--- config.mk ---
export PLATFORM = asap7
export DESIGN_NAME = unidade_mult_div
export DESIGN_NICKNAME = d
export VERILOG_FILES = /design/src/rtl/unidade_mult_div.sv
export SDC_FILE = /design/constraint.sdc
export NUM_CORES = 1
export LEC_CHECK = 0
export BUFFER_PORTS_ARGS = -buffer_cell BUFx4_ASAP7_75t_R
export CAP_MARGIN = 10
export CORE_MARGIN = 1
export CORE_UTILIZATION = 55
export CORNER = TC
export CTS_CLUSTER_SIZE = 12
export DETAILED_ROUTE_END_ITERATION = 10
export HOLD_SLACK_MARGIN = 10.0
export PLACE_DENSITY_LB_ADDON = 0.25
export SLEW_MARGIN = 20
export SYNTH_ARGS = -nofsm -noshare
export SYNTH_HDL_FRONTEND = slang
export SYNTH_SLANG_ARGS = --single-unit
--- constraint.sdc ---
# times in ps, capacitances in fF
create_clock -name clk -period 348 [get_ports clk]
set_input_delay 0 -clock clk [delete_from_list [all_inputs] [get_ports clk]]
set_output_delay 0 -clock clk [all_outputs]
set_load 0.5 [all_outputs]
--- src/rtl/unidade_mult_div.sv ---
// Iterative 16-bit unsigned multiply/divide unit: 16 compute cycles, then the
// 32-bit result is written back as two consecutive registers.
module unidade_mult_div #(
  parameter int unsigned LARGURA  = 16,
  parameter int unsigned ENDERECO = 4
) (
  input  logic                clk,
  input  logic                rst,
  input  logic                inicio,
  input  logic                op,
  input  logic [LARGURA-1:0]  opA,
  input  logic [LARGURA-1:0]  opB,
  input  logic [ENDERECO-1:0] regDest,
  output logic                ocupado,
  output logic                pronto,
  output logic                div_zero,
  output logic [LARGURA-1:0]  dado,
  output logic [ENDERECO-1:0] regC,
  output logic                RW
);

  localparam int unsigned LD = 2 * LARGURA;
  localparam int unsigned LR = LARGURA + 1;
  localparam int unsigned CW = $clog2(LARGURA) + 1;

  typedef enum logic [1:0] {
    OCIOSO,
    CALCULA,
    ESCREVE_BAIXO,
    ESCREVE_ALTO
  } estado_t;

  estado_t estado, prox_estado;

  logic                op_q;
  logic [LARGURA-1:0]  opa_q;
  logic [LARGURA-1:0]  opb_q;
  logic [ENDERECO-1:0] regdest_q;
  logic [CW-1:0]       cont;
  logic [LD-1:0]       acc;
  logic [LR-1:0]       resto;

  logic [LARGURA-1:0]  addendo;
  logic [LR-1:0]       soma;
  logic [LR-1:0]       tentativa;
  logic                cabe;
  logic [LR-1:0]       resto_prox;
  logic [LD-1:0]       acc_prox;

  logic                ocupado_d;
  logic                pronto_d;
  logic                rw_d;
  logic [LARGURA-1:0]  dado_d;
  logic [ENDERECO-1:0] regc_d;

  // One iteration: multiply keeps {high, multiplier} in acc and shifts right;
  // divide keeps the dividend/quotient in acc's low half and shifts left.
  always_comb begin
    addendo    = acc[0] ? opa_q : '0;
    soma       = {1'b0, acc[LD-1:LARGURA]} + {1'b0, addendo};
    tentativa  = LR'({resto, acc[LARGURA-1]});
    cabe       = (tentativa >= {1'b0, opb_q});
    resto_prox = cabe ? (tentativa - {1'b0, opb_q}) : tentativa;
    if (op_q) begin
      acc_prox = {acc[LD-1:LARGURA], acc[LARGURA-2:0], cabe};
    end else begin
      acc_prox = {soma, acc[LARGURA-1:1]};
    end
  end

  always_ff @(posedge clk or posedge rst) begin
    if (rst) begin
      estado <= OCIOSO;
    end else begin
      estado <= prox_estado;
    end
  end

  // Next state plus next values of the registered outputs.
  always_comb begin
    prox_estado = estado;
    dado_d      = dado;
    regc_d      = regC;
    case (estado)
      OCIOSO: begin
        if (inicio) prox_estado = CALCULA;
      end
      CALCULA: begin
        if (cont == CW'(LARGURA - 1)) begin
          prox_estado = ESCREVE_BAIXO;
          dado_d      = acc_prox[LARGURA-1:0];
          regc_d      = regdest_q;
        end
      end
      ESCREVE_BAIXO: begin
        prox_estado = ESCREVE_ALTO;
        dado_d      = op_q ? resto[LARGURA-1:0] : acc[LD-1:LARGURA];
        regc_d      = ENDERECO'(regdest_q + 1'b1);
      end
      ESCREVE_ALTO: begin
        prox_estado = OCIOSO;
      end
      default: prox_estado = OCIOSO;
    endcase
    ocupado_d = (prox_estado != OCIOSO);
    rw_d      = (prox_estado == ESCREVE_BAIXO) || (prox_estado == ESCREVE_ALTO);
    pronto_d  = (prox_estado == ESCREVE_ALTO);
  end

  always_ff @(posedge clk or posedge rst) begin
    if (rst) begin
      op_q      <= 1'b0;
      opa_q     <= '0;
      opb_q     <= '0;
      regdest_q <= '0;
      cont      <= '0;
      acc       <= '0;
      resto     <= '0;
      div_zero  <= 1'b0;
      ocupado   <= 1'b0;
      pronto    <= 1'b0;
      RW        <= 1'b0;
      dado      <= '0;
      regC      <= '0;
    end else begin
      ocupado <= ocupado_d;
      pronto  <= pronto_d;
      RW      <= rw_d;
      dado    <= dado_d;
      regC    <= regc_d;
      if (estado == OCIOSO && inicio) begin
        op_q      <= op;
        opa_q     <= opA;
        opb_q     <= opB;
        regdest_q <= regDest;
        cont      <= '0;
        resto     <= '0;
        acc       <= {{LARGURA{1'b0}}, (op ? opA : opB)};
        div_zero  <= op & (opB == '0);
      end else if (estado == CALCULA) begin
        acc   <= acc_prox;
        resto <= resto_prox;
        cont  <= CW'(cont + 1'b1);
      end
    end
  end

endmodule

--- asap7_excerpts/config.mk ---
# Excerpt of asap7/config.mk
# The design's config.mk overrides what is set with ?=.
export DONT_USE_CELLS          = *x1p*_ASAP7* *xp*_ASAP7*
export DONT_USE_CELLS          += SDF* ICG*
export PLACE_DENSITY ?= 0.60
export MIN_ROUTING_LAYER       ?= M2
export MIN_CLK_ROUTING_LAYER   ?= M4
export MAX_ROUTING_LAYER       ?= M7
--- asap7_excerpts/tech.lef ---
# Excerpt of asap7/lef/asap7_tech_1x_201209.lef
LAYER M1
  TYPE ROUTING ;
  DIRECTION VERTICAL ;
  PITCH 0.036 ;
  WIDTH 0.018 ;
END M1
LAYER M2
  TYPE ROUTING ;
  DIRECTION HORIZONTAL ;
  WIDTH 0.018 ;
  PITCH 0.045 0.036 ;
END M2
LAYER M3
  TYPE ROUTING ;
  DIRECTION VERTICAL ;
  PITCH 0.036 ;
  WIDTH 0.018 ;
END M3
LAYER M4
  TYPE ROUTING ;
  DIRECTION HORIZONTAL ;
  PITCH 0.048 ;
  WIDTH 0.024 ;
END M4
LAYER M5
  TYPE ROUTING ;
  DIRECTION VERTICAL ;
  PITCH 0.048 ;
  WIDTH 0.024 ;
END M5
LAYER M6
  TYPE ROUTING ;
  DIRECTION HORIZONTAL ;
  PITCH 0.064 ;
  WIDTH 0.032 ;
END M6
LAYER M7
  TYPE ROUTING ;
  DIRECTION VERTICAL ;
  PITCH 0.064 ;
  WIDTH 0.032 ;
  TYPE ROUTING ;
  DIRECTION VERTICAL ;
END M7
# Excerpt of asap7/lef/asap7sc7p5t_28_R_1x_220121a.lef
SITE asap7sc7p5t
  CLASS CORE ;
  SIZE 0.054 BY 0.270 ;
END asap7sc7p5t
--- asap7_excerpts/setRC.tcl ---
# Excerpt of asap7/setRC.tcl
# Resistance in kohm and capacitance in fF, per um of wire. Final timing uses extracted values instead.
set_layer_rc -layer M2 -resistance 4.62311E-02 -capacitance 1.84542E-01
set_layer_rc -layer M3 -resistance 3.63251E-02 -capacitance 1.53955E-01
set_layer_rc -layer M4 -resistance 2.03083E-02 -capacitance 1.89434E-01
set_layer_rc -layer M5 -resistance 1.93005E-02 -capacitance 1.71593E-01
set_layer_rc -layer M6 -resistance 1.18619E-02 -capacitance 1.76146E-01
set_layer_rc -layer M7 -resistance 1.25311E-02 -capacitance 1.47030E-01
set_wire_rc -signal -resistance 3.23151E-02 -capacitance 1.73323E-01
set_wire_rc -clock -resistance 5.13971E-02 -capacitance 1.44549E-01
--- asap7_excerpts/cells.lib ---
/* An excerpt, not the whole library; the values are those that the flow read. It holds, for a
   selection of cell families, the type with the most total area after synthesis. Some cells of the
   worst setup path after synthesis are included. Some of that path's arcs have their delay table,
   in full. Of an arc's conditions, only those that set its delay on the path are kept. The other
   tables are samples, cut to their first index points. All files have the units and conditions of
   the first. Other cells, attributes and tables are omitted. */
/* asap7/lib/NLDM/asap7sc7p5t_AO_RVT_TT_nldm_211120.lib.gz */
library (asap7sc7p5t_AO_RVT_TT_nldm_211120) {
  delay_model : table_lookup;
  capacitive_load_unit (1,ff);
  leakage_power_unit : "1pW";
  time_unit : "1ps";
  voltage_unit : "1V";
  nom_temperature : 25;
  nom_voltage : 0.7;
  operating_conditions (PVT_0P7V_25C) {
    process : 1;
    temperature : 25;
    voltage : 0.7;
  }
  lu_table_template (delay_template_7x7_x1) {
    variable_1 : input_net_transition;
    variable_2 : total_output_net_capacitance;
  }
  cell (AO21x1_ASAP7_75t_R) {
    area : 0.08748;
    leakage_power () {
      value : 121.333;
    }
    pin (Y) {
      direction : output;
      function : "(A1 * A2) + (B)";
      max_capacitance : 46.08;
    }
    pin (A1) {
      direction : input;
      capacitance : 0.556025;
      rise_capacitance : 0.556025;
      fall_capacitance : 0.547479;
    }
    pin (A2) {
      direction : input;
      capacitance : 0.57002;
      rise_capacitance : 0.57002;
      fall_capacitance : 0.56961;
    }
    pin (B) {
      direction : input;
      capacitance : 0.570737;
      rise_capacitance : 0.56451;
      fall_capacitance : 0.570737;
    }
  }
  cell (AO32x1_ASAP7_75t_R) {
    area : 0.11664;
    pin (Y) {
      direction : output;
      function : "(A1 * A2 * A3) + (B1 * B2)";
      max_capacitance : 46.08;
      timing () {
        related_pin : "A3";
        timing_sense : positive_unate;
        timing_type : combinational;
        when : "(A1 * A2 * B1 * !B2)";
        cell_fall (delay_template_7x7_x1) {
          index_1 ("5, 10, 20, 40, 80, 160, 320");
          index_2 ("0.72, 1.44, 2.88, 5.76, 11.52, 23.04, 46.08");
          values ( \
            "29.8476, 33.2984, 38.9763, 49.0875, 68.1397, 105.643, 180.383", \
            "31.2542, 34.6926, 40.4249, 50.5347, 69.5734, 107.084, 181.827", \
            "33.9202, 37.3671, 43.119, 53.2238, 72.2815, 109.783, 184.532", \
            "39.0819, 42.5311, 48.2796, 58.3978, 77.4599, 114.929, 189.676", \
            "47.4396, 51.0664, 56.99, 67.2338, 86.3645, 123.878, 198.647", \
            "59.7563, 63.6549, 69.8468, 80.3318, 99.6069, 137.228, 211.989", \
            "78.2717, 82.5525, 89.1797, 100.038, 119.548, 157.238, 232.072" \
          );
        }
      }
    }
    pin (A1) {
      direction : input;
      capacitance : 0.502399;
      rise_capacitance : 0.498511;
      fall_capacitance : 0.502399;
    }
    pin (A2) {
      direction : input;
      capacitance : 0.416872;
      rise_capacitance : 0.416872;
      fall_capacitance : 0.413182;
    }
    pin (A3) {
      direction : input;
      capacitance : 0.465327;
      rise_capacitance : 0.465327;
      fall_capacitance : 0.461051;
    }
    pin (B1) {
      direction : input;
      capacitance : 0.443051;
      rise_capacitance : 0.443051;
      fall_capacitance : 0.443037;
    }
    pin (B2) {
      direction : input;
      capacitance : 0.401133;
      rise_capacitance : 0.401133;
      fall_capacitance : 0.395474;
    }
  }
}
/* asap7/lib/NLDM/asap7sc7p5t_OA_RVT_TT_nldm_211120.lib.gz */
library (asap7sc7p5t_OA_RVT_TT_nldm_211120) {
  cell (OA21x2_ASAP7_75t_R) {
    area : 0.10206;
    leakage_power () {
      value : 177.822;
    }
    pin (Y) {
      direction : output;
      function : "(A1 * B) + (A2 * B)";
      max_capacitance : 92.16;
    }
    pin (A1) {
      direction : input;
      capacitance : 0.554684;
      rise_capacitance : 0.547145;
      fall_capacitance : 0.554684;
    }
    pin (A2) {
      direction : input;
      capacitance : 0.584891;
      rise_capacitance : 0.583924;
      fall_capacitance : 0.584891;
    }
    pin (B) {
      direction : input;
      capacitance : 0.572654;
      rise_capacitance : 0.572654;
      fall_capacitance : 0.565111;
    }
  }
}
/* asap7/lib/NLDM/asap7sc7p5t_SEQ_RVT_TT_nldm_220123.lib */
library (asap7sc7p5t_SEQ_RVT_TT_nldm_220123) {
  power_lut_template (passive_power_template_7x1) {
    variable_1 : input_transition_time;
  }
  cell (DFFASRHQNx1_ASAP7_75t_R) {
    area : 0.37908;
    leakage_power () {
      value : 288.555;
    }
    pin (QN) {
      direction : output;
      function : "IQN";
      max_capacitance : 46.08;
    }
    pin (CLK) {
      direction : input;
      capacitance : 0.462899;
      rise_capacitance : 0.462899;
      fall_capacitance : 0.461096;
      internal_power () {
        when : "(!D * !RESETN * !SETN * !QN)";
        rise_power (passive_power_template_7x1) {
          index_1 ("5, 10, 20");
          values ( \
            "0.267014, 0.264108, 0.259228" \
          );
        }
      }
    }
    pin (D) {
      direction : input;
      capacitance : 0.561679;
      rise_capacitance : 0.561679;
      fall_capacitance : 0.558755;
    }
    pin (RESETN) {
      direction : input;
      capacitance : 0.73979;
      rise_capacitance : 0.73979;
      fall_capacitance : 0.737324;
    }
    pin (SETN) {
      direction : input;
      capacitance : 1.07945;
      rise_capacitance : 1.07724;
      fall_capacitance : 1.07945;
    }
    ff (IQN,IQNN) {
      clear : "!SETN";
      clocked_on : "CLK";
      next_state : "!D";
      preset : "!RESETN";
    }
  }
}
/* asap7/lib/NLDM/asap7sc7p5t_SIMPLE_RVT_TT_nldm_211120.lib.gz */
library (asap7sc7p5t_SIMPLE_RVT_TT_nldm_211120) {
  lu_table_template (delay_template_7x7_x1) {
    variable_1 : input_net_transition;
    variable_2 : total_output_net_capacitance;
  }
  cell (FAx1_ASAP7_75t_R) {
    area : 0.20412;
    pin (CON) {
      direction : output;
      function : "(!A * !B) + (!A * !CI) + (!B * !CI)";
      max_capacitance : 46.08;
      timing () {
        related_pin : "CI";
        timing_sense : negative_unate;
        timing_type : combinational;
        when : "(A * !B)";
        cell_fall (delay_template_7x7_x1) {
          index_1 ("5, 10, 20, 40, 80, 160, 320");
          index_2 ("0.72, 1.44, 2.88, 5.76, 11.52, 23.04, 46.08");
          values ( \
            "14.1164, 18.3907, 26.7797, 43.4338, 76.6163, 142.876, 275.386", \
            "15.781, 20.0678, 28.4641, 45.1133, 78.242, 144.532, 277.067", \
            "18.8853, 23.1991, 31.6901, 48.2413, 81.5051, 147.708, 280.161", \
            "24.4416, 29.6789, 38.1638, 54.9147, 88.1026, 154.165, 286.558", \
            "31.9266, 38.7484, 50.0536, 68.5818, 101.608, 168.002, 300.428", \
            "41.321, 50.6733, 65.5858, 90.7151, 128.481, 194.464, 326.891", \
            "53.2781, 65.7191, 86.0098, 119.375, 171.071, 249.173, 382.006" \
          );
        }
      }
    }
    pin (SN) {
      direction : output;
      function : "(A * B * !CI) + (A * !B * CI) + (!A * B * CI) + (!A * !B * !CI)";
      max_capacitance : 46.08;
    }
    pin (A) {
      direction : input;
      capacitance : 1.82696;
      rise_capacitance : 1.82329;
      fall_capacitance : 1.82696;
    }
    pin (B) {
      direction : input;
      capacitance : 1.99671;
      rise_capacitance : 1.99586;
      fall_capacitance : 1.99671;
    }
    pin (CI) {
      direction : input;
      capacitance : 1.49446;
      rise_capacitance : 1.4923;
      fall_capacitance : 1.49446;
    }
  }
  cell (XNOR2x2_ASAP7_75t_R) {
    area : 0.16038;
    leakage_power () {
      value : 236.537;
    }
    pin (Y) {
      direction : output;
      function : "(A * B) + (!A * !B)";
      max_capacitance : 92.16;
    }
    pin (A) {
      direction : input;
      capacitance : 0.972655;
      rise_capacitance : 0.968393;
      fall_capacitance : 0.972655;
    }
    pin (B) {
      direction : input;
      capacitance : 0.940348;
      rise_capacitance : 0.940348;
      fall_capacitance : 0.83577;
    }
  }
}
## Word-level counts from Yosys, hierarchy flattened

Cells that the tools add are included.

- Add/sub/neg operators: 4
- Divide/modulo/power cells: 0
- Equality and inequality tests: 8
- Reductions and logical operators: 9
- Shift operators: 0
- Multiply operators: 0
- Mux-type cells: 18
- Bitwise logic cells: 1
- Magnitude comparators: 1

Operator list:

| cell | number |
|---|---|
| 16-bit 2-to-1 mux | 7 |
| 32-bit 2-to-1 mux | 3 |
| 16-bit case mux with 2 select lines | 1 |
| 16-bit by 16-bit adder with 17-bit output | 1 |
| 17-bit by 16-bit greater-or-equal comparator with 1-bit output | 1 |
| 16-bit logical NOT | 1 |
| 16-bit subtractor | 1 |
| 5-bit 2-to-1 mux | 2 |
| 2-bit == test, second input constant | 4 |
| 2-bit case mux with 4 select lines | 1 |
| 4-bit case mux with 2 select lines | 1 |
| 2-bit nonzero test | 3 |
| 5-bit by 1-bit adder with 5-bit output, second input constant | 1 |
| 5-bit by 4-bit == test with 1-bit output, second input constant | 1 |
| 4-bit by 1-bit adder with 4-bit output, second input constant | 1 |
| 2-bit 2-to-1 mux | 2 |
| 4-bit 2-to-1 mux | 1 |
| 2-bit AND reduction | 2 |
| 2-bit by 1-bit == test with 1-bit output, second input constant | 1 |
| 2-bit logical NOT | 1 |
| 2-bit by 1-bit inequality test with 1-bit output, second input constant | 1 |
| 2-bit inequality test, second input constant | 1 |
| 1-bit bitwise AND | 1 |
| 1-bit logical AND | 1 |
| 1-bit logical OR | 1 |

- Bits in registers: 116
- Logic and storage cells: 56
- Input bits: 40
- Memory bits (read-only): 0
- Bits in latches: 0
- RAM bits: 0
- Output and inout bits: 24
- Memories: 0

## Longest topological paths before layout

- Depth in word-level cells: 5
- Depth in mapped cells: 11
- Depth with buffers taken out: 10

## Least setup slack after synthesis

OpenSTA, ideal clock, no wires.

- Path type: flip-flop to flip-flop
- From: register opb_q[0]
- To: register resto[6]
- Path buffers: 0
- Clock period less this slack: 343.1 ps
- Data required time: 339.3 ps
- Stages on the path, launching flop included: 11
- Path slack: 4.9 ps
- Setup time: 8.7 ps
- Arrival: 334.4 ps
- Path through: DFFASRHQNx1 -> INVx1 -> AND2x2 -> FAx1 -> MAJx2 -> MAJx2 -> OA21x2 -> XNOR2x2 -> OA21x2 -> XNOR2x2 -> AO32x1

- Longest elaborated chain between the ends: 4
- Elaborated cells between the ends (all ways): 5
- Classes of those cells: add/sub: 1; order compare: 1; mux: 3

Ends and longest elaborated chain:

| what | line | text |
|---|---|---|
| start: declaration | 37 | `logic [LARGURA-1:0] opb_q;` |
| start signal: assignment | 134 | `opb_q <= opB;` |
| 16-bit subtractor / 17-bit by 16-bit greater-or-equal comparator with 1-bit output (equally long branches) | 63, 62 |  |
| 16-bit 2-to-1 mux * | 63 | `resto_prox = cabe ? (tentativa - {1'b0, opb_q}) : tentativa;` |
| 16-bit 2-to-1 mux * | 140 | `end else if (estado == CALCULA) begin` |
| 16-bit 2-to-1 mux * | 131 | `if (estado == OCIOSO && inicio) begin` |
| end signal: assignment | 142 | `resto <= resto_prox;` |
| end: declaration | 41 | `logic [LR-1:0] resto;` |

Mark *: on every way between the ends. The rest lies on a longest branch, timed or not. The select of a mux whose other input is x is not followed.
A chain may end at the register's enable or synchronous reset.

## Worst setup path after layout

- From: register acc[0]
- To: register acc[30]

- Longest elaborated chain between the ends: 5

Ends and longest elaborated chain:

| what | line | text |
|---|---|---|
| start: declaration | 40 | `logic [LD-1:0] acc;` |
| start signal: assignment | 138 | `acc <= {{LARGURA{1'b0}}, (op ? opA : opB)};` |
| start signal: assignment | 141 | `acc <= acc_prox;` |
| 16-bit 2-to-1 mux | 59 | `addendo = acc[0] ? opa_q : '0;` |
| 16-bit by 16-bit adder with 17-bit output | 60 | `soma = {1'b0, acc[LD-1:LARGURA]} + {1'b0, addendo};` |
| 32-bit 2-to-1 mux | 64 | `if (op_q) begin` |
| 32-bit 2-to-1 mux | 140 |  |
| 32-bit 2-to-1 mux | 131 |  |

Every way passes these cells. The select of a mux whose other input is x is not followed.

## Cells and area after synthesis, for the excerpt's cell types

Cells by type:

| cell type | number | total area (µm²) |
|---|---|---|
| DFFASRHQNx1 | 115 | 43.594 |
| XNOR2x2 | 56 | 8.981 |
| OA21x2 | 81 | 8.267 |
| AO21x1 | 71 | 6.211 |
| AO32x1 | 28 | 3.266 |
| FAx1 | 1 | 0.204 |
| types not in the excerpt (37) | 574 | 52.386 |
| all cells | 926 | 122.909 |

## Slew, load and delay along the worst setup path after synthesis

OpenSTA, ideal clock, no wires.

- Path type: flip-flop to flip-flop
- Launch clock arrival: 0.0 ps

Arcs:

| cell type | arc | edge in and out | slew at the input (ps) | load (fF) | arc delay (ps) | arrival at the output (ps) |
|---|---|---|---|---|---|---|
| DFFASRHQNx1 | CLK->QN | rise->fall | 0.0 | 1.72 | 58.2 | 58.2 |
| INVx1 | A->Y | fall->rise | 29.8 | 1.63 | 18.8 | 77.0 |
| AND2x2 | B->Y | rise->rise | 22.0 | 1.49 | 24.7 | 101.7 |
| FAx1 | CI->CON | rise->fall | 12.5 | 1.79 | 22.9 | 124.6 |
| MAJx2 | C->Y | fall->fall | 40.0 | 0.96 | 35.6 | 160.3 |
| MAJx2 | C->Y | fall->fall | 11.5 | 1.39 | 29.0 | 189.3 |
| OA21x2 | A1->Y | fall->fall | 12.9 | 3.30 | 30.2 | 219.5 |
| XNOR2x2 | B->Y | fall->rise | 17.5 | 0.57 | 30.0 | 249.5 |
| OA21x2 | B->Y | rise->rise | 9.2 | 0.94 | 21.5 | 271.0 |
| XNOR2x2 | B->Y | rise->fall | 10.2 | 0.46 | 33.2 | 304.2 |
| AO32x1 | A3->Y | fall->fall | 9.1 | 0.56 | 30.2 | 334.4 |

- Arrival: 334.4 ps
- Data required time: 339.3 ps
- Path slack: 4.9 ps

==> flow_metrics.env <==
export IMPL_status="finished, violations left"
export IMPL_failed_checks="setup timing"
export IMPL_final_setup_tns_ps=-13.96
export IMPL_sequential_area_share_after_synthesis_pct=35.47
export IMPL_maxCapViolations=0
export IMPL_reg2reg_depth=9
export IMPL_crit_path_max_incr_delay_ps=71
export IMPL_grt_ovfl_total=0
export IMPL_p_leak_nw=124.3
export IMPL_max_slew_violation_total_from_the_final_report=0
export IMPL_portBuffers=63
export IMPL_timing_critical_path_to_type="flip-flop"
export IMPL_dieWidth_um=16.95
export IMPL_multi_input_combinational_cell_area_um2=70.68
export IMPL_dp_slack_ps=-2.357
export IMPL_timing_fmax_mhz=2839
export IMPL_min_period_ps=352.3
export IMPL_max_slew_worst_pin_slew_ps=206.7
export IMPL_most_common_layout_cells="BUFx2_ASAP7_75t_R (153), DFFASRHQNx1_ASAP7_75t_R (115), TIEHIx1_ASAP7_75t_R (115), BUFx3_ASAP7_75t_R (84), OA21x2_ASAP7_75t_R (81)"
export IMPL_drtPass1Iterations=4
export IMPL_fp_coreArea_um2=221.3
export IMPL_worst_skew_pair_late_latency_ps=86
export IMPL_critical_path_arrival_ps=428
export IMPL_io_pins=64
export IMPL_finish_net_count=1345
export IMPL_area_growth_pct=28.65
export IMPL_setup_viol_count_final=7
export IMPL_drc_errors=0
export IMPL_fp_dieArea_um2=287.2
export IMPL_largest_net_degree_at_the_start_of_global_routing=116
export IMPL_routabilityCongestion=0.6167
export IMPL_first_global_vias=9383
export IMPL_syn_cell_area_um2=122.9
export IMPL_wirelength_mm=3.131
export IMPL_drtIter0Drc=319
export IMPL_synth_async_reset_ratio_pct=100.0
export IMPL_crit_path_frequent_cell="OR3x1_ASAP7_75t_R"
export IMPL_synth_warnings=1
export IMPL_synthDominantCellAreaShare_pct=35.47
export IMPL_holdCritStartpoint="opA[7]"
export IMPL_antenna_diode_count=0
export IMPL_netlist_top_cell_by_area="DFFASRHQNx1_ASAP7_75t_R"
export IMPL_initial_core_util_pct=55.53
export IMPL_worstHoldEndpoint="opa_q[7]$_DFFE_PP0P_"
export IMPL_utilization_pct=71.44
export IMPL_route_antenna_remaining_nets=0
export IMPL_via_count=10330
export IMPL_ys_seq_elements=115
export IMPL_hold_worst_slack_ps=14.89
export IMPL_dp_final_hpwl_mm=2.152
export IMPL_setup_worst_path_class="reg -> reg"
export IMPL_cts_buffers_inserted=17
export IMPL_timing_final_crit_share_pct=101.2
export IMPL_regToRegEndpoint="acc[30]$_DFFE_PP0P_"
export IMPL_rsz0062_at_grt="yes"
export IMPL_clockBufferDepth=2
export IMPL_power_density_mw_per_mm2=23530
export IMPL_route_detailed_vias_per_inst=7.238
export IMPL_cts_max_level=4
export IMPL_rr_startpoint="acc[0]$_DFFE_PP0P_"
export IMPL_synthesis_instances=926
export IMPL_yosys_cell_types_count=43
export IMPL_vdd_ir_drop_worst_uv=7258
export IMPL_whs_path_depth=6
export IMPL_ctsRootBufferMaster="BUFx4_ASAP7_75t_R"
export IMPL_worst_r2r_setup_slack_ps=-4
export IMPL_min_delay_path_class="in -> reg"
export IMPL_routedWlPerCell_um=2.194
export IMPL_grtUsageTotal_pct=13.38
export IMPL_share_of_cells_above_drive_strength_1_pct=49.73
export IMPL_final_hold_viol_count=0
export IMPL_path_max_fanout=6
export IMPL_num_rows=55
export IMPL_area_of_all_sequential_standard_cells_um2=43.59
export IMPL_clock_sinks=115
export IMPL_synth_top_cells_by_area="DFFASRHQNx1_ASAP7_75t_R (35%), XNOR2x2_ASAP7_75t_R (7.3%), OA21x2_ASAP7_75t_R (6.7%)"
export IMPL_wire_length_of_the_first_global_routing_pass_mm=4.822
export IMPL_max_slew_margin_rel_pct=35.40
export IMPL_tritoncts="built"
export IMPL_worst_path_setup_slack_after_routing_ps=-4.261
export IMPL_synthesis_area_per_instance_um2=0.1327
export IMPL_critical_path_startpoint_type="flip-flop"
export IMPL_cp_slowest_cell="DFFASRHQNx1_ASAP7_75t_R"
export IMPL_floorplan_die_height_um=16.95
export IMPL_cp_data_required_time_ps=424
export IMPL_mostFrequentLayoutCell="BUFx2_ASAP7_75t_R"
export IMPL_post_cts_clock_slew_at_the_launch_and_capture_registers_of_the_worst_setup_and_hold_paths_ps=16
export IMPL_fin_worst_skew_ps=6.706
export IMPL_crit_path_cell_trace="BUFx6f, OA21x2, OR3x1, OR3x1, AO32x1, OA22x2, OA21x2, AND5x1, OR3x1"
export IMPL_synth_ff_type="DFFASRHQNx1_ASAP7_75t_R"
export IMPL_layout_filler_cells=1112
## state kept, by name, indices dropped and copies added, names as in the netlist
name	cells
pronto	1
RW	1
ocupado	1
op_q	1
regC	4
dado	16
div_zero	1
acc	32
cont	5
opb_q	16
opa_q	16
resto	16
estado	1
regdest_q	4
## metal layers
layer / up-vias / global-route usage (%) / wire length [um]
M7: - / 0 / 0
M4: 94 / 2.984 / 413
M5: 0 / 3.661 / 103
M6: 0 / 0 / 0
M3: 764 / 27.98 / 1596
M1: 3848 / - / -
M2: 5623 / 30.65 / 1017
## how the worst max path moves through the flow
| stage | startpoint | cells past startpoint | slack (ps) | end |
|---|---|---|---|---|
| floorplan | opb_q[0]$_DFFE_PP0P_ | 10 | 5 | resto[6]$_DFFE_PP0P_ |
| global placement | acc[0]$_DFFE_PP0P_ | 9 | 1 | acc[30]$_DFFE_PP0P_ |
| detailed placement | acc[0]$_DFFE_PP0P_ | 9 | -2 | acc[26]$_DFFE_PP0P_ |
| CTS | acc[0]$_DFFE_PP0P_ | 9 | -0.6 | acc[30]$_DFFE_PP0P_ |
| global route | acc[0]$_DFFE_PP0P_ | 9 | -9 | acc[30]$_DFFE_PP0P_ |
| finish | acc[0]$_DFFE_PP0P_ | 9 | -4 | acc[30]$_DFFE_PP0P_ |
## final cells by class
class                   count  share of cell area (%)
well taps                 110                   2.029
tie cells                 115                   3.181
inverters                  81                   2.296
multi-input cells         664                   44.70
flip-flops and latches    115                   27.57
clock inverters            14                   1.236
clock buffers              18                   2.176
repair buffers            310                   16.81
## report_power, final
part | total (mW) | switching [mW] | leakage, nW | internal, mW
registers | 0.863 | 0.188 | 20.5 | 0.675
logic | 2.42 | 1.06 | 96.8 | 1.35
clock network | 0.439 | 0.209 | 7.04 | 0.230
## cell usage after synthesis, types with 13 or more instances
library cell,n
AND2x2_ASAP7_75t_R,60
AND3x1_ASAP7_75t_R,13
AO21x1_ASAP7_75t_R,71
AO32x1_ASAP7_75t_R,28
AOI21x1_ASAP7_75t_R,20
BUFx2_ASAP7_75t_R,57
DFFASRHQNx1_ASAP7_75t_R,115
INVx1_ASAP7_75t_R,78
MAJx2_ASAP7_75t_R,13
NAND2x1_ASAP7_75t_R,65
NOR2x1_ASAP7_75t_R,30
OA211x2_ASAP7_75t_R,43
OA21x2_ASAP7_75t_R,81
OAI21x1_ASAP7_75t_R,15
OR2x2_ASAP7_75t_R,38
OR3x1_ASAP7_75t_R,61
OR4x1_ASAP7_75t_R,15
XNOR2x2_ASAP7_75t_R,56
## logic make-up after synthesis
| kind of cell | after synthesis | share of synthesized area (%) |
|---|---|---|
| buf+inv | 146 | 7.070 |
| other cells | 1 | 0.03559 |
| compound gates | 286 | 25.49 |
| simple gates | 302 | 22.27 |
| xor+xnor | 62 | 8.114 |
| flops | 115 | 35.47 |
| fa+ha+maj | 14 | 1.554 |
## per-stage QoR
step	power, mW	area [um2]	std cells
floorplan	2.731	127.9	1040
global placement	3.117	140.7	1233
detailed placement	3.136	140.7	1233
CTS	3.684	157.6	1420
global route	3.834	158.1	1427
finish	3.720	158.1	1427
## repair_timing
action / CTS / global route
pin swaps: 15 / 14
gates cloned: 1 / 0
hold buffers: 149 / 3
setup buffers: 5 / 4
hold endpoints to repair: 170 / 8
setup endpoints to repair: 6 / 21
resized for setup: 3 / 0
## critical path, delay by kind of cell, from the launching register on
kind | cells | cell delay, ps
compound gates | 4 | 125
simple gates | 4 | 118
flops | 1 | 71
buf+inv | 1 | 28
Note: power is estimated with default switching activity, not from simulation.
